--- src/rtl/btn_pkg.sv ---
// Shared constants and types for the button debounce bank.
//   - default parameter values for the bank and its channels
//   - per-channel hold FSM state encoding
//   - helpers that size the hold counter
package btn_pkg;

  localparam int unsigned DEF_N_CH          = 4;
  localparam int unsigned DEF_CNTR_WIDTH    = 4;
  localparam int unsigned DEF_IN_ACTIVE_LOW = 0;
  localparam int unsigned DEF_LONG_TICKS    = 200;
  localparam int unsigned DEF_REPEAT_TICKS  = 50;
  localparam int unsigned DEF_REPEAT_EN     = 1;

  // Hold FSM: waiting for a press, pressed, pressed long enough to auto-repeat
  typedef enum logic [1:0] {
    IDLE = 2'd0,
    HELD = 2'd1,
    LONG = 2'd2
  } btn_fsm_e;

  function automatic int unsigned max_u(input int unsigned a, input int unsigned b);
    return (a > b) ? a : b;
  endfunction

  // Hold counter must represent both thresholds
  function automatic int unsigned hold_width(input int unsigned long_t,
                                             input int unsigned rep_t);
    return $clog2(max_u(long_t, rep_t) + 1);
  endfunction

endpackage

--- src/rtl/btn_debounce_bank_if.sv ---
// Bus between the debounce bank and its user.
//   CE          : tick enable for all debounce / hold counters
//   BTN_IN      : raw asynchronous button inputs
//   BTN_STATE   : debounced level, 1 = pressed
//   BTN_PRESS   : one-cycle pulse on debounced 0->1
//   BTN_RELEASE : one-cycle pulse on debounced 1->0
//   BTN_LONG    : one-cycle pulse when held for the long-press time
//   BTN_REPEAT  : one-cycle auto-repeat pulse after a long press
//   ANY_PRESS   : OR of BTN_PRESS, same cycle
// master = user side, slave = debounce bank.
interface btn_debounce_bank_if
  import btn_pkg::*;
#(
  parameter int unsigned N_CH = DEF_N_CH
);

  logic            CE;
  logic [N_CH-1:0] BTN_IN;
  logic [N_CH-1:0] BTN_STATE;
  logic [N_CH-1:0] BTN_PRESS;
  logic [N_CH-1:0] BTN_RELEASE;
  logic [N_CH-1:0] BTN_LONG;
  logic [N_CH-1:0] BTN_REPEAT;
  logic            ANY_PRESS;

  modport master (
    output CE, BTN_IN,
    input  BTN_STATE, BTN_PRESS, BTN_RELEASE, BTN_LONG, BTN_REPEAT, ANY_PRESS
  );

  modport slave (
    input  CE, BTN_IN,
    output BTN_STATE, BTN_PRESS, BTN_RELEASE, BTN_LONG, BTN_REPEAT, ANY_PRESS
  );

endinterface

--- src/rtl/btn_debounce_ch.sv ---
// One button channel: 2-flop synchroniser, debounce counter, and a hold
// FSM producing long-press and auto-repeat pulses.
//   CLK, RST_N  : clock, async active-low reset
//   ce          : tick enable
//   btn_in      : raw button input
//   btn_state   : debounced level
//   btn_press   : pulse on debounced rise
//   btn_release : pulse on debounced fall
//   btn_long    : pulse on HELD -> LONG
//   btn_repeat  : auto-repeat pulse while in LONG
//   press_c     : unregistered press condition (feeds the bank-level OR)
module btn_debounce_ch
  import btn_pkg::*;
#(
  parameter int unsigned CNTR_WIDTH    = DEF_CNTR_WIDTH,
  parameter int unsigned IN_ACTIVE_LOW = DEF_IN_ACTIVE_LOW,
  parameter int unsigned LONG_TICKS    = DEF_LONG_TICKS,
  parameter int unsigned REPEAT_TICKS  = DEF_REPEAT_TICKS,
  parameter int unsigned REPEAT_EN     = DEF_REPEAT_EN
) (
  input  logic CLK,
  input  logic RST_N,
  input  logic ce,
  input  logic btn_in,
  output logic btn_state,
  output logic btn_press,
  output logic btn_release,
  output logic btn_long,
  output logic btn_repeat,
  output logic press_c
);

  localparam int unsigned HOLD_W = hold_width(LONG_TICKS, REPEAT_TICKS);
  localparam bit          IN_INV = (IN_ACTIVE_LOW != 0);
  localparam bit          REP_ON = (REPEAT_EN != 0);

  localparam logic [1:0] ST_IDLE = IDLE;
  localparam logic [1:0] ST_HELD = HELD;
  localparam logic [1:0] ST_LONG = LONG;

  logic [1:0]            sync_q;
  logic                  in_s;
  logic [CNTR_WIDTH-1:0] db_cnt_q, db_cnt_nxt;
  logic                  state_q, state_nxt;
  logic                  rise_c, fall_c;
  logic [1:0]            fsm_q, fsm_nxt;
  logic [HOLD_W-1:0]     hold_q, hold_nxt, hold_inc;
  logic                  long_nxt, rep_nxt;

  // Synchroniser; polarity fix-up applied after the second flop
  always_ff @(posedge CLK or negedge RST_N) begin
    if (!RST_N) sync_q <= 2'b00;
    else        sync_q <= {sync_q[0], btn_in};
  end

  assign in_s = sync_q[1] ^ IN_INV;

  // Debounce: any agreement restarts the count; a full run of CE ticks flips the level
  always_comb begin
    db_cnt_nxt = db_cnt_q;
    state_nxt  = state_q;
    rise_c     = 1'b0;
    fall_c     = 1'b0;
    if (in_s == state_q) begin
      db_cnt_nxt = '0;
    end else if (ce) begin
      if (&db_cnt_q) begin
        state_nxt  = in_s;
        db_cnt_nxt = '0;
        rise_c     = in_s;
        fall_c     = ~in_s;
      end else begin
        db_cnt_nxt = db_cnt_q + CNTR_WIDTH'(1);
      end
    end
  end

  assign press_c = rise_c;

  // Hold FSM next state; a release always takes priority over thresholds
  always_comb begin
    fsm_nxt  = fsm_q;
    hold_nxt = hold_q;
    long_nxt = 1'b0;
    rep_nxt  = 1'b0;
    hold_inc = hold_q + HOLD_W'(1);
    case (fsm_q)
      ST_IDLE: begin
        if (rise_c) begin
          fsm_nxt  = ST_HELD;
          hold_nxt = '0;
        end
      end
      ST_HELD: begin
        if (fall_c) begin
          fsm_nxt  = ST_IDLE;
          hold_nxt = '0;
        end else if (ce) begin
          if (hold_inc == HOLD_W'(LONG_TICKS)) begin
            fsm_nxt  = ST_LONG;
            hold_nxt = '0;
            long_nxt = 1'b1;
          end else begin
            hold_nxt = hold_inc;
          end
        end
      end
      ST_LONG: begin
        if (fall_c) begin
          fsm_nxt  = ST_IDLE;
          hold_nxt = '0;
        end else if (ce) begin
          if (hold_inc == HOLD_W'(REPEAT_TICKS)) begin
            hold_nxt = '0;
            rep_nxt  = REP_ON;
          end else begin
            hold_nxt = hold_inc;
          end
        end
      end
      default: begin
        fsm_nxt  = ST_IDLE;
        hold_nxt = '0;
      end
    endcase
  end

  // State and registered outputs
  always_ff @(posedge CLK or negedge RST_N) begin
    if (!RST_N) begin
      db_cnt_q    <= '0;
      state_q     <= 1'b0;
      fsm_q       <= ST_IDLE;
      hold_q      <= '0;
      btn_press   <= 1'b0;
      btn_release <= 1'b0;
      btn_long    <= 1'b0;
      btn_repeat  <= 1'b0;
    end else begin
      db_cnt_q    <= db_cnt_nxt;
      state_q     <= state_nxt;
      fsm_q       <= fsm_nxt;
      hold_q      <= hold_nxt;
      btn_press   <= rise_c;
      btn_release <= fall_c;
      btn_long    <= long_nxt;
      btn_repeat  <= rep_nxt;
    end
  end

  assign btn_state = state_q;

endmodule

--- src/rtl/btn_debounce_bank.sv ---
// Bank of N_CH independent debounced buttons with press/release,
// long-press and auto-repeat pulses, plus a bank-wide ANY_PRESS.
//   CLK, RST_N : clock, async active-low reset
//   bus        : btn_debounce_bank_if slave (CE, BTN_IN in; all status out)
module btn_debounce_bank
  import btn_pkg::*;
#(
  parameter int unsigned N_CH          = DEF_N_CH,
  parameter int unsigned CNTR_WIDTH    = DEF_CNTR_WIDTH,
  parameter int unsigned IN_ACTIVE_LOW = DEF_IN_ACTIVE_LOW,
  parameter int unsigned LONG_TICKS    = DEF_LONG_TICKS,
  parameter int unsigned REPEAT_TICKS  = DEF_REPEAT_TICKS,
  parameter int unsigned REPEAT_EN     = DEF_REPEAT_EN
) (
  input logic               CLK,
  input logic               RST_N,
  btn_debounce_bank_if.slave bus
);

  logic [N_CH-1:0] press_c;

  // One channel per button
  for (genvar i = 0; i < N_CH; i++) begin : g_ch
    btn_debounce_ch #(
      .CNTR_WIDTH    (CNTR_WIDTH),
      .IN_ACTIVE_LOW (IN_ACTIVE_LOW),
      .LONG_TICKS    (LONG_TICKS),
      .REPEAT_TICKS  (REPEAT_TICKS),
      .REPEAT_EN     (REPEAT_EN)
    ) u_ch (
      .CLK         (CLK),
      .RST_N       (RST_N),
      .ce          (bus.CE),
      .btn_in      (bus.BTN_IN[i]),
      .btn_state   (bus.BTN_STATE[i]),
      .btn_press   (bus.BTN_PRESS[i]),
      .btn_release (bus.BTN_RELEASE[i]),
      .btn_long    (bus.BTN_LONG[i]),
      .btn_repeat  (bus.BTN_REPEAT[i]),
      .press_c     (press_c[i])
    );
  end

  // Registered from the same conditions as BTN_PRESS so both rise together
  always_ff @(posedge CLK or negedge RST_N) begin
    if (!RST_N) bus.ANY_PRESS <= 1'b0;
    else        bus.ANY_PRESS <= |press_c;
  end

endmodule

--- src/flat_wrapper.sv ---
// flat-port wrapper written by rule: the top's interface ports become plain ports
module btn_debounce_bank_flat import btn_pkg::*;
#(
  parameter int unsigned N_CH          = DEF_N_CH,
  parameter int unsigned CNTR_WIDTH    = DEF_CNTR_WIDTH,
  parameter int unsigned IN_ACTIVE_LOW = DEF_IN_ACTIVE_LOW,
  parameter int unsigned LONG_TICKS    = DEF_LONG_TICKS,
  parameter int unsigned REPEAT_TICKS  = DEF_REPEAT_TICKS,
  parameter int unsigned REPEAT_EN     = DEF_REPEAT_EN
)
  (CLK, RST_N, bus_CE, bus_BTN_IN, bus_BTN_STATE, bus_BTN_PRESS, bus_BTN_RELEASE, bus_BTN_LONG, bus_BTN_REPEAT, bus_ANY_PRESS);
  btn_debounce_bank_if #(.N_CH(N_CH)) bus_i ();
  input logic CLK;
  input logic RST_N;
  input wire logic [$bits(bus_i.CE)-1:0] bus_CE;
  input wire logic [$bits(bus_i.BTN_IN)-1:0] bus_BTN_IN;
  output wire logic [$bits(bus_i.BTN_STATE)-1:0] bus_BTN_STATE;
  output wire logic [$bits(bus_i.BTN_PRESS)-1:0] bus_BTN_PRESS;
  output wire logic [$bits(bus_i.BTN_RELEASE)-1:0] bus_BTN_RELEASE;
  output wire logic [$bits(bus_i.BTN_LONG)-1:0] bus_BTN_LONG;
  output wire logic [$bits(bus_i.BTN_REPEAT)-1:0] bus_BTN_REPEAT;
  output wire logic [$bits(bus_i.ANY_PRESS)-1:0] bus_ANY_PRESS;
  assign bus_i.CE = bus_CE;
  assign bus_i.BTN_IN = bus_BTN_IN;
  assign bus_BTN_STATE = bus_i.BTN_STATE;
  assign bus_BTN_PRESS = bus_i.BTN_PRESS;
  assign bus_BTN_RELEASE = bus_i.BTN_RELEASE;
  assign bus_BTN_LONG = bus_i.BTN_LONG;
  assign bus_BTN_REPEAT = bus_i.BTN_REPEAT;
  assign bus_ANY_PRESS = bus_i.ANY_PRESS;
  btn_debounce_bank #(.N_CH(N_CH), .CNTR_WIDTH(CNTR_WIDTH), .IN_ACTIVE_LOW(IN_ACTIVE_LOW), .LONG_TICKS(LONG_TICKS), .REPEAT_TICKS(REPEAT_TICKS), .REPEAT_EN(REPEAT_EN)) u_core (.CLK(CLK), .RST_N(RST_N), .bus(bus_i));
endmodule
--- config.mk ---
export PLATFORM = asap7
export DESIGN_NAME = btn_debounce_bank_flat
export DESIGN_NICKNAME = d
export VERILOG_FILES = /design/src/rtl/btn_pkg.sv /design/src/rtl/btn_debounce_bank_if.sv /design/src/rtl/btn_debounce_ch.sv /design/src/rtl/btn_debounce_bank.sv /design/src/flat_wrapper.sv
export SDC_FILE = /design/constraint.sdc
export NUM_CORES = 1
export LEC_CHECK = 0
export ABC_AREA = 1
export CAP_MARGIN = 15
export CORE_MARGIN = 1.2
export CORE_UTILIZATION = 59
export CORNER = TC
export CTS_BUF_LIST = BUFx8_ASAP7_75t_R
export CTS_CLUSTER_DIAMETER = 20
export DETAILED_ROUTE_END_ITERATION = 10
export DONT_BUFFER_PORTS = 1
export PLACE_DENSITY = 0.85
export RECOVER_POWER = 25
export SLEW_MARGIN = 40
export SYNTH_ARGS = -nofsm -noshare
export SYNTH_HDL_FRONTEND = slang
export SYNTH_HIERARCHICAL = 1
export SYNTH_MINIMUM_KEEP_SIZE = 0
export SYNTH_SLANG_ARGS = --single-unit
--- constraint.sdc ---
# times in ps, capacitances in fF
create_clock -name CLK -period 260 [get_ports CLK]
set_input_delay 78 -clock CLK [delete_from_list [all_inputs] [get_ports CLK]]
set_output_delay 78 -clock CLK [all_outputs]
set_load 1 [all_outputs]
; ---- Word-level counts from Yosys, hierarchy flattened
; Index checks and enable logic that the tools add are counted.
[totals]
output_inout_bits = 21
ff_bits = 85
inputBits = 7
[op_classes]
reduce_logical = 25
muxes = 124
addsub = 8
bitwise = 8
eq_ne = 40
[ops]
columns = op, count
row1 = 2-to-1 mux 8 bit, 28
row2 = one-hot mux 8 bit (3 select lines), 4
row3 = 2-to-1 mux 1 bit, 56
row4 = 2-to-1 mux 4 bit, 12
row5 = 2-to-1 mux 2 bit, 20
row6 = != test 3 bit (second input constant), 12
row7 = adder 8 x 1 -> 8 bit (second input constant), 4
row8 = == test 8 x 6 -> 1 bit (second input constant), 4
row9 = == test 8 bit (second input constant), 4
row10 = AND reduction 4 bit, 8
row11 = one-hot mux 2 bit (3 select lines), 4
row12 = AND reduction 6 bit, 4
row13 = adder 4 x 1 -> 4 bit (second input constant), 4
row14 = != test 2 bit (second input constant), 8
row15 = AND reduction 3 bit, 4
row16 = == test 2 x 1 -> 1 bit (second input constant), 4
row17 = == test 2 bit (second input constant), 4
row18 = zero test 2 bit, 4
row19 = NOT 1 bit, 8
row20 = nonzero test 2 bit, 4
row21 = == test 1 bit, 4
row22 = OR reduction 4 bit, 1

; ---- Logic depth before layout (Yosys ltp)
; Gate-level depths: netlist (run 1).
[depth]
depth_word = 6
depth_mapped = 9

; ---- By module
; The synthesis (run 1) kept the hierarchy.
[modules_own_cells]
columns = module, seq_area_each_um2, cells_per_inst, instances, area_each_um2
row1 = btn_debounce_ch, 7.961, 153, 4, 20.077
row2 = btn_debounce_bank, 0.379, 6, 1, 0.904

; ---- Least setup slack after synthesis (run 1)
; OpenSTA, ideal clock, no wires.
[synth_path]
path_kind = register -> register
start = reg u_core.g_ch[0].u_ch.hold_q[0]
end = reg u_core.g_ch[0].u_ch.hold_q[1]
path_slack_ps = -4.9
setup_time_ps = 24.3
path_stages_with_launch = 9
arrival_time_ps = 240.6
path_buffers = 0
path_cell_list = DFFASRHQNx1 -> NOR2x2 -> NAND2x2 -> INVx3 -> NAND2x2 -> XOR2x1 -> AOI21x1 -> NOR2x2 -> OAI21x1
[synth_between]
elab_chain_len = 6
elab_cells_between_ends = 10
cone_classes = add/sub (1) / eq/ne (2) / mux (7)
[synth_lines]
columns = element, line
row1 = from (decl), btn_debounce_ch.sv:47  ; logic [HOLD_W-1:0] hold_q, hold_nxt, hold_inc;
row2 = from (signal assigned), btn_debounce_ch.sv:143  ; hold_q <= hold_nxt;
row3 = adder 8 x 1 -> 8 bit *, btn_debounce_ch.sv:86  ; hold_inc = hold_q + HOLD_W'(1);
row4 = == test 8 x 6 -> 1 bit or == test 8 bit (tied branches), "btn_debounce_ch.sv:113, btn_debounce_ch.sv:99"
row5 = 2-to-1 mux 8 bit (on tied branches), "btn_debounce_ch.sv:113, btn_debounce_ch.sv:99"
row6 = 2-to-1 mux 8 bit (on tied branches), "btn_debounce_ch.sv:112, btn_debounce_ch.sv:98"
row7 = 2-to-1 mux 8 bit (on tied branches), "btn_debounce_ch.sv:109, btn_debounce_ch.sv:95"
row8 = one-hot mux 8 bit (3 select lines) *, btn_debounce_ch.sv:87  ; case (fsm_q)
; Mark *: on every way between the ends. The rest lies on a longest branch, timed or not. The select of a mux whose other input is x is not followed.
; A chain may end at the register's enable or synchronous reset.

; ---- Worst setup path in the final report (run 1)
[layout_path]
start = reg u_core.g_ch[2].u_ch.hold_q[1]
end = reg u_core.g_ch[2].u_ch.hold_q[6]
[layout_between]
elab_chain_len = 6
elab_cells_between_ends = 10
cone_classes = add/sub (1) / eq/ne (2) / mux (7)
[layout_lines]
columns = element, line
row1 = from (decl), btn_debounce_ch.sv:47
row2 = from (signal assigned), btn_debounce_ch.sv:143
row3 = adder 8 x 1 -> 8 bit *, btn_debounce_ch.sv:86
row4 = == test 8 x 6 -> 1 bit or == test 8 bit (tied branches), "btn_debounce_ch.sv:113, btn_debounce_ch.sv:99"
row5 = 2-to-1 mux 8 bit (on tied branches), "btn_debounce_ch.sv:113, btn_debounce_ch.sv:99"
row6 = 2-to-1 mux 8 bit (on tied branches), "btn_debounce_ch.sv:112, btn_debounce_ch.sv:98"
row7 = 2-to-1 mux 8 bit (on tied branches), "btn_debounce_ch.sv:109, btn_debounce_ch.sv:95"
row8 = one-hot mux 8 bit (3 select lines) *, btn_debounce_ch.sv:87
; Marks and branches as above.

==> impl_metrics.yaml, run 1 <==
global_routing:
  grt_pass1_wl_mm: 2.45
  grt_remaining_overflow: 0
  first_global_vias: 5377
  grt_usage_pct: 9.42
  grt_max_degree: 59
setup_path:
  max_stage_delay_ps: 71
  worst-path-max-fanout: 4
  end_kind: "register"
  critical_path_class: "reg -> reg"
  path_buf_inv: 1
  crit_family: "simple AND/OR/NAND/NOR gates"
  critPathRequiredTime_ps: 296
  cpMaxStageDelayCell: "DFFASRHQNx1"
  crit_chain: "NOR2x2, NAND2x2, INVx3, NAND2x2, XOR2x1, AOI21x1, NOR2x2, OAI21x1"
  start_kind: "register"
  worst_ep_arrival_time_ps: 303
die:
  rows: 42
  dieArea_sq_um: 200
  die_height_um: 14.1
  die_w_um: 14.1
  initial_core_util_pct: 61.4
  core-area_sq_um: 132
  pin_count: 28
route:
  routedWlPerCell_um: 1.65
  routed_via_density: 6.39
  drtIter0Drc: 84
  vias: 5670
  antenna_violating_nets_post_route: 0
  first_pass_iters: 4
  totalWireLength_mm: 1.46
  drc: 0
yosys:
  ys.flop_type: "DFFASRHQNx1"
  ys_ff_latch: 85
  yosysMostFrequentCell: "INVx1"
  synth_cell_types: 24
  yosys.area.top_type_share_pct: 39.7
  yosysTopAreaCell: "DFFASRHQNx1"
  synth_cells: 618
  ys.warnings.count: 37
  avgSynthCellArea_sq_um: 0.131
  synthTopCellsByCount: "INVx1 (113), OAI21x1 (96), DFFASRHQNx1 (85), NOR2x1 (72), NAND2x1 (48)"
  seq_area_frac_synth_pct: 39.7
  synthTopCellsByArea: "DFFASRHQNx1 (40%), OAI21x1 (14%), NOR2x1 (7.8%), INVx1 (6.1%), NAND2x1 (5.2%)"
  netlist_area_sq_um: 81.2
  ys_async_sr_fraction_pct: 100
timing:
  fin_skew_ps: 2.98
  worst_pin_slew_ps: 90.9
  rsz0062_at_grt: "true"
  setup_slack_ps: -7.23
  relSlewSlack_pct: 71.6
  hold_violations: 0
  finalSetupViolCount: 13
  hold_slack_ps: 2.52
  min_period_ps: 267
  fmax_ghz: 3.74
  final.period_utilization_pct: 103
  slew_viol_final: 0
  final.setup.tns_ps: -40.5
placement:
  io_buffers: 0
  placed_area_sq_um: 92.8
  gp_congestion: 0.526
  post-dp-hpwl_mm: 1.08
finish:
  final_util_pct: 73.7
  final_layout_size_suffix_gt1_share_pct: 23.2
  area_delta_synth_final_pct: 20.0
  diodes: 0
  fin_nets: 807
  postLayoutCellArea_sq_um: 97.5
clocking:
  numClockSinks: 85
  htree_levels: 3
  clk_path_buf_depth: 2
  cts_tree: "built"
  root_buffer: "BUFx8"
  clk_pin_slew_ps: 16
  clock_latency_ps: 54
  numCtsBuffers: 9
power_and_ir_drop:
  max-vdd-ir-drop_v: 0.00294
  total_power_mw: 0.592
  power_leakage_nw: 80.6
  powerDensity_nw_per_um2: 6070
min_path:
  min_path_type: "in -> async"
flow_run:
  cap_violations: 0
status:
  status: "finished, violations left"
  violations: "setup timing"
-- metal layers --
layer  wire, um  vias up  track usage, %  part of all wire, %
M4          139       22            2.02                  9.5
M3          788      299            20.3                   54
M7            0        -               0                    0
M1            -     2213               -                    -
M6            0        0               0                    0
M2          510     3136            20.9                   35
M5           25        0            2.55                  1.7
-- layout make-up --
| cell class | count | area [sq um] |
|---|---|---|
| multi-input combinational | 395 | 42.5 |
| fill | 601 | 34.8 |
| sequential | 85 | 32.2 |
| timing repair buffer | 99 | 8.59 |
| inverter | 125 | 5.72 |
| tie | 85 | 3.72 |
| tap | 84 | 2.45 |
| clock buffer | 12 | 2.10 |
| clock inverter | 2 | 0.117 |
-- cell families after synthesis --
family                    synth area share [%]
and+or+nand+nor                           31.9
AOI/OAI and AO/OA                         19.5
buffers and inverters                     7.81
DFF                                       39.7
other                                    0.269
xor gates and xnor gates                 0.862
-- registers in the layout, indices dropped and copies added (netlist names) --
name / cells
u_core/bus.ANY_PRESS: 1
u_core/g_ch.u_ch/btn_long: 4
u_core/g_ch.u_ch/btn_press: 4
u_core/g_ch.u_ch/btn_release: 4
u_core/g_ch.u_ch/btn_repeat: 4
u_core/g_ch.u_ch/btn_state: 4
u_core/g_ch.u_ch/db_cnt_q: 16
u_core/g_ch.u_ch/fsm_q: 8
u_core/g_ch.u_ch/hold_q: 32
u_core/g_ch.u_ch/sync_q: 8
-- path summary, 6_finish.rpt --
kind,startpoint,to,slack (ps),cells past startpoint
setup / recovery,u_core/g_ch[2].u_ch/hold_q[1],u_core/g_ch[2].u_ch/hold_q[6],-7,8
hold / removal,RST_N,u_core/g_ch[0].u_ch/hold_q[7],3,0
setup reg to reg,u_core/g_ch[2].u_ch/hold_q[1],u_core/g_ch[2].u_ch/hold_q[6],-7,8
hold reg to reg,u_core/g_ch[3].u_ch/sync_q[0],u_core/g_ch[3].u_ch/sync_q[1],46,1
max in group asynchronous,RST_N,u_core/g_ch[2].u_ch/fsm_q[0],196,1
min in group CLK,bus_BTN_IN[0],u_core/g_ch[0].u_ch/sync_q[0],8,0
-- through the flow --
stage / std cells / setup slack (ps)
global placement: 846 / 0.253
global route: 887 / -14.2
detailed placement: 846 / -12.2
floorplan: 698 / -4.86
CTS: 875 / -3.90
finish: 887 / -7.23
-- worst reg2reg max path, stage by stage, from the launching register on --
cell and delay (ps):
DFFASRHQNx1 71, NOR2x2 30, NAND2x2 18, INVx3 12
NAND2x2 14, XOR2x1 30, AOI21x1 30, NOR2x2 27
OAI21x1 17
-- where the power goes --
group | internal, mW | switching [mW] | leakage (nW)
Combinational | 0.0177 | 0.0343 | 64.7
Sequential | 0.244 | 0.00679 | 12.9
Clock | 0.158 | 0.130 | 2.97
Total | 0.420 | 0.171 | 80.6
-- repair_timing --
action | CTS | global route
pin swaps | 17 | 23
resized for setup | 0 | 3
endpoints found under the hold margin | 6 | 3
hold buffers | 3 | 2
setup buffers | 12 | 10
setup endpoints to repair | 24 | 37
-- cells in the final DEF, fill, tap and decap left out, drive strengths merged --
cell         n
INV        127
BUF        111
OAI21       96
NOR2        86
DFFASRHQN   85
TIEHI       85
NAND2       61
AND3        28
NAND3       24
AOI21       24
OR3         20
AND2        20
AO21        16
NOR3         4
XOR2         4
AND4         4
OR2          4
OA21         4
Note: power is estimated with default switching activity, not from simulation.
==> inputs of run 2 (changes only) <==
--- a/config.mk
+++ b/config.mk
@@ -8,13 +8,13 @@
 export ABC_AREA = 1
 export CAP_MARGIN = 15
 export CORE_MARGIN = 1.2
-export CORE_UTILIZATION = 59
+export CORE_UTILIZATION = 38
 export CORNER = TC
 export CTS_BUF_LIST = BUFx8_ASAP7_75t_R
 export CTS_CLUSTER_DIAMETER = 20
 export DETAILED_ROUTE_END_ITERATION = 10
 export DONT_BUFFER_PORTS = 1
-export PLACE_DENSITY = 0.85
+export PLACE_DENSITY = 0.62
 export RECOVER_POWER = 25
 export SLEW_MARGIN = 40
 export SYNTH_ARGS = -nofsm -noshare
@@ -22,3 +22,4 @@
 export SYNTH_HIERARCHICAL = 1
 export SYNTH_MINIMUM_KEEP_SIZE = 0
 export SYNTH_SLANG_ARGS = --single-unit
+export TNS_END_PERCENT = 20
==> constraint.sdc (replaced) <==
# times in ps, capacitances in fF
create_clock -name CLK -period 260 [get_ports CLK]
set_input_delay 78 -clock CLK [delete_from_list [all_inputs] [get_ports CLK]]
set_output_delay 78 -clock CLK [all_outputs]
set_load 5 [all_outputs]
==> run 2 against run 1 <==
Net effect:
- the flow still finishes with violations (setup timing)
- flip-flop and latch count stayed put
- critical path depth stayed put
- worst hold slack worse by 0.28 ps
- via count is 2.3% lower
- clock skew is 0.70 ps higher
- critical path type unchanged
- highest routed layer unchanged
==> impl_metrics.yaml, run 2 (synthesis gave the netlist of run 1 again) <==
status:
  status: "finished, violations left"
  violations: "setup timing"
setup_path:
  critPathRequiredTime_ps: 295
  max_stage_delay_ps: 72
  crit_family: "simple AND/OR/NAND/NOR gates"
  path_buf_inv: 1
  end_kind: "register"
  start_kind: "register"
  worst_ep_arrival_time_ps: 300
  cpMaxStageDelayCell: "DFFASRHQNx1"
  worst-path-max-fanout: 4
  crit_chain: "NOR2x2, NAND2x2, INVx3, NAND2x2, XOR2x1, AOI21x1, NOR2x2, OAI21x1"
  critical_path_class: "reg -> reg"
die:
  initial_core_util_pct: 39.1
  dieArea_sq_um: 290
  rows: 53
  pin_count: 28
  die_w_um: 17.0
  core-area_sq_um: 208
  die_height_um: 17.0
route:
  drtIter0Drc: 114
  drc: 0
  antenna_violating_nets_post_route: 0
  totalWireLength_mm: 1.42
  routedWlPerCell_um: 1.56
  routed_via_density: 6.10
  vias: 5537
  first_pass_iters: 4
flow_run:
  cap_violations: 0
finish:
  area_delta_synth_final_pct: 20.6
  final_util_pct: 47.1
  final_layout_size_suffix_gt1_share_pct: 22.9
  final_cell_mix: "INVx1 (112), OAI21x1 (96), BUFx3 (93)"
  largest_reg_flops: 32
  diodes: 0
  seqCellArea_sq_um: 32.2
  final_common_cell: "INVx1"
  nFillCells: 1063
  top_regs: "u_core/g_ch.u_ch/hold_q (32), u_core/g_ch.u_ch/db_cnt_q (16)"
  regMostFlops: "u_core/g_ch.u_ch/hold_q"
  fin_nets: 804
  multiInputGateArea_sq_um: 42.4
power_and_ir_drop:
  total_power_mw: 0.597
  power_leakage_nw: 80.5
  max-vdd-ir-drop_v: 0.00269
  powerDensity_nw_per_um2: 6100
timing:
  min_period_ps: 265
  final.period_utilization_pct: 102
  fmax_ghz: 3.77
  fin_skew_ps: 3.68
  finalSetupViolCount: 10
  setup_slack_ps: -5.07
  worst_pin_slew_ps: 113
  slew_viol_final: 0
  relSlewSlack_pct: 64.7
  hold_violations: 0
  rsz0062_at_grt: "true"
clocking:
  numClockSinks: 85
  numCtsBuffers: 9
  htree_levels: 3
  clock_latency_ps: 55
  cts_tree: "built"
  root_buffer: "BUFx8"
  clk_pin_slew_ps: 18
  clk_path_buf_depth: 2
global_routing:
  grt_max_degree: 70
  grt_remaining_overflow: 0
  grt_usage_pct: 6.39
  first_global_vias: 5285
  grt_pass1_wl_mm: 2.43
placement:
  post-dp-hpwl_mm: 1.08
  io_buffers: 0
  gp_congestion: 0.577
min_path:
  min_path_type: "in -> async"
[run 2: worst reg2reg max path: cells and delay by family (launching register included)]
family / cells / stage delay, ps
xor+xnor: 1 / 31
simple gates: 4 / 85
flops: 1 / 72
buf+inv: 1 / 11
compound gates: 2 / 47
[run 2: metrics by stage]
stage / std cells / setup TNS (ps) / setup slack, ps / cell area (sq um) / hold slack [ps]
floorplan: 698 / -110 / -4.86 / 84.7 / 46.6
global placement: 881 / -15.4 / -3.50 / 94.7 / 46.8
detailed placement: 881 / -105 / -7.57 / 94.7 / 48.0
CTS: 901 / -16.2 / -4.25 / 97.3 / 1.23
global route: 908 / -300 / -13.5 / 97.9 / 0.0622
finish: 908 / -21.0 / -5.07 / 97.9 / 2.24
[run 2: path summary, 6_finish.rpt]
| check | start | endpoint | slack (ps) | depth (start not counted) |
|---|---|---|---|---|
| max in group asynchronous | RST_N | u_core/g_ch[0].u_ch/btn_long | 202 | 1 |
| min in group CLK | bus_BTN_IN[3] | u_core/g_ch[3].u_ch/sync_q[0] | 7 | 0 |
| worst max register to register | u_core/g_ch[3].u_ch/hold_q[1] | u_core/g_ch[3].u_ch/hold_q[6] | -5 | 8 |
| worst min register to register | u_core/g_ch[2].u_ch/sync_q[0] | u_core/g_ch[2].u_ch/sync_q[1] | 45 | 1 |
| worst max-delay path | u_core/g_ch[3].u_ch/hold_q[1] | u_core/g_ch[3].u_ch/hold_q[6] | -5 | 8 |
| worst min-delay path | RST_N | u_core/g_ch[0].u_ch/btn_release | 2 | 0 |
[run 2: where the power goes]
group | internal, mW | switching, mW
Sequential | 0.244 | 0.00677
Clock | 0.152 | 0.145
Combinational | 0.0174 | 0.0328
Total | 0.413 | 0.184
[run 2: area by class of cell]
cell class | count | share of cell area (%)
timing repair buffer | 96 | 8.61
clock buffer | 11 | 1.97
multi-input combinational | 395 | 43.3
tap | 106 | 3.16
clock inverter | 5 | 0.417
tie | 85 | 3.80
inverter | 125 | 5.84
sequential | 85 | 32.9
[run 2: repair_timing]
action                                  4_1_cts  5_1_grt
pin swaps                                    11       15
hold endpoints to repair                     17       10
gates resized for setup                       0        1
setup buffers                                 3        6
endpoints found under the setup margin       17       41
hold buffers                                  1        1
[run 2: layer usage]
layer  vias up  wire length [um]  global-route usage [%]  part of all wire [%]
M1        2209                 -                       -                     -
M2        3100               579                    14.6                    41
M3         206               719                    13.3                    51
M4          22                99                    1.95                   7.0
M5           0                20                    1.26                   1.4
M6           0                 0                       0                     0
M7           -                 0                       0                     0
==> inputs of run 3 (changes only) <==
--- a/config.mk
+++ b/config.mk
@@ -14,6 +14,7 @@
 export CTS_CLUSTER_DIAMETER = 20
 export DETAILED_ROUTE_END_ITERATION = 10
 export DONT_BUFFER_PORTS = 1
+export MAX_ROUTING_LAYER = M5
 export PLACE_DENSITY = 0.62
 export RECOVER_POWER = 25
 export SLEW_MARGIN = 40
==> run 3 against run 2 <==
Net effect:
- design area is 0.40% lower
- sequential power hardly changed
- routed wire length is 1.5% higher
- die area stayed put
- largest power group unchanged
- non-clock buffer count is 3 lower
- clock power is 7.4% lower
- the run still ends with setup timing unresolved
==> impl_metrics.yaml, run 3 (synthesis gave the netlist of run 1 again) <==
die:
  die_w_um: 17.0
  dieArea_sq_um: 290
  core-area_sq_um: 208
  rows: 53
  initial_core_util_pct: 39.1
  die_height_um: 17.0
  pin_count: 28
clocking:
  root_buffer: "BUFx8"
  clk_pin_slew_ps: 17
  numClockSinks: 85
  htree_levels: 3
  clk_path_buf_depth: 2
  clock_latency_ps: 55
  numCtsBuffers: 9
  cts_tree: "built"
timing:
  final.setup.tns_ps: -11.5
  relSlewSlack_pct: 59.1
  finalSetupViolCount: 10
  min_period_ps: 262
  hold_slack_ps: 3.22
  setup_slack_ps: -1.99
  slew_viol_final: 0
  worst_pin_slew_ps: 131
  final.period_utilization_pct: 101
  fmax_ghz: 3.82
  hold_violations: 0
  rsz0062_at_grt: "true"
  fin_skew_ps: 3.67
power_and_ir_drop:
  max-vdd-ir-drop_v: 0.00318
  total_power_mw: 0.575
  powerDensity_nw_per_um2: 5890
  power_leakage_nw: 80.0
setup_path:
  max_stage_delay_ps: 75
  worstReg2RegEnd: "u_core/g_ch[2].u_ch/hold_q[1]"
  critPathRequiredTime_ps: 296
  worst-path-max-fanout: 4
  r2r_setup_slack_ps: -2
  critical_path_class: "reg -> reg"
  worst_ep_arrival_time_ps: 298
  cpMaxStageDelayCell: "DFFASRHQNx1"
  r2r-start: "u_core/g_ch[2].u_ch/hold_q[2]"
  path_common_cell: "NAND2x2"
  crit_chain: "INVx2, NAND2x2, INVx3, NAND2x2, XOR2x1, AOI21x1, NOR2x2, OAI21x1"
  rr_worst_depth: 8
  end_kind: "register"
  start_kind: "register"
finish:
  final_layout_size_suffix_gt1_share_pct: 22.8
  nFillCells: 1057
  top_regs: "u_core/g_ch.u_ch/hold_q (32), u_core/g_ch.u_ch/db_cnt_q (16)"
  largest_reg_flops: 32
  diodes: 0
  final_cell_mix: "INVx1 (111), OAI21x1 (96), BUFx3 (90)"
  fin_nets: 801
  final_common_cell: "INVx1"
  final_util_pct: 46.9
  postLayoutCellArea_sq_um: 97.5
  regMostFlops: "u_core/g_ch.u_ch/hold_q"
  area_delta_synth_final_pct: 20.1
flow_run:
  cap_violations: 0
global_routing:
  grt_max_degree: 58
  first_global_vias: 5370
  grt_remaining_overflow: 0
  grt_usage_pct: 8.34
  grt_pass1_wl_mm: 2.46
route:
  wl_m4_um: 86
  totalWireLength_mm: 1.44
  vias: 5529
  first_pass_iters: 4
  m2Wirelength_um: 593
  antenna_violating_nets_post_route: 0
  routed_via_density: 6.11
  drc: 0
  drtIter0Drc: 109
  routedWlPerCell_um: 1.59
  m3WireLength_um: 737
status:
  status: "finished, violations left"
  violations: "setup timing"
placement:
  placed_area_sq_um: 94.7
  io_buffers: 0
  gp_congestion: 0.642
  post-dp-hpwl_mm: 1.09
min_path:
  min_path_type: "in -> async"
run 3: changes by cell type in the layout (fill, tap and decap cells not counted):
cell	delta
BUFx2	-1
BUFx3	-3
BUFx6f	+1
BUFx8	-1
INVx1	-1
INVx2	+5
INVx4	-2
INVx5	-1
run 3: critical path: cells and delay by family (launching register included):
family,cells,cell delay [ps]
AO/OA/AOI/OAI,2,46
XOR/XNOR,1,31
buffers and inverters,2,36
flip-flops,1,74
AND/OR/NAND/NOR,3,54
run 3: power breakdown:
part | internal, mW | leakage [nW] | switching, mW
clock network | 0.137 | 2.69 | 0.138
logic | 0.0169 | 64.4 | 0.0328
registers | 0.244 | 12.9 | 0.00681
total | 0.397 | 80.0 | 0.178
run 3: metrics by stage:
step | std cells | setup WS [ps]
6_report | 905 | -1.99
5_1_grt | 905 | -14.3
4_1_cts | 901 | -3.23
3_5_place_dp | 882 | -7.14
3_3_place_gp | 882 | -3.64
2_1_floorplan | 698 | -4.86
run 3: worst max path at each step:
stage	startpoint	endpoint	slack, ps	cells after the start
after global routing	u_core/g_ch[0].u_ch/hold_q[3]	u_core/g_ch[0].u_ch/hold_q[7]	-14	8
after detailed placement	u_core/g_ch[3].u_ch/hold_q[1]	u_core/g_ch[3].u_ch/hold_q[3]	-7	8
final	u_core/g_ch[2].u_ch/hold_q[2]	u_core/g_ch[2].u_ch/hold_q[1]	-2	8
after floorplan	u_core/g_ch[0].u_ch/hold_q[0]	u_core/g_ch[0].u_ch/hold_q[1]	-5	8
after CTS	u_core/g_ch[3].u_ch/hold_q[0]	u_core/g_ch[3].u_ch/hold_q[3]	-3	8
after global placement	u_core/g_ch[2].u_ch/hold_q[1]	u_core/g_ch[2].u_ch/hold_q[7]	-4	8
run 3: cell type report:
cell class	count	area, sq um	share of cell area (%)
multi-input cells	395	42.4	43.5
flip-flops and latches	85	32.2	33.0
inverters	125	5.74	5.89
repair buffers	93	8.24	8.45
tie cells	85	3.72	3.81
clock buffers	10	1.75	1.79
well taps	106	3.09	3.17
clock inverters	6	0.350	0.359
run 3: timing repair:
| action | 4_1_cts | 5_1_grt |
|---|---|---|
| resized for setup | 1 | 4 |
| hold buffers | 1 | 0 |
| endpoints found under the hold margin | 29 | 0 |
| setup buffers | 2 | 4 |
| pin swaps | 12 | 19 |
| endpoints found under the setup margin | 20 | 41 |
| gates cloned | 0 | 0 |
run 3: per-layer routing:
metal / GRT usage (%) / part of all wire (%) / vias up
M2: 14.8 / 41 / 3152
M3: 13.2 / 51 / 154
M7: - / 0 / -
M1: - / - / 2205
M4: 1.47 / 6.0 / 18
M6: - / 0 / 0
M5: 1.63 / 1.5 / 0
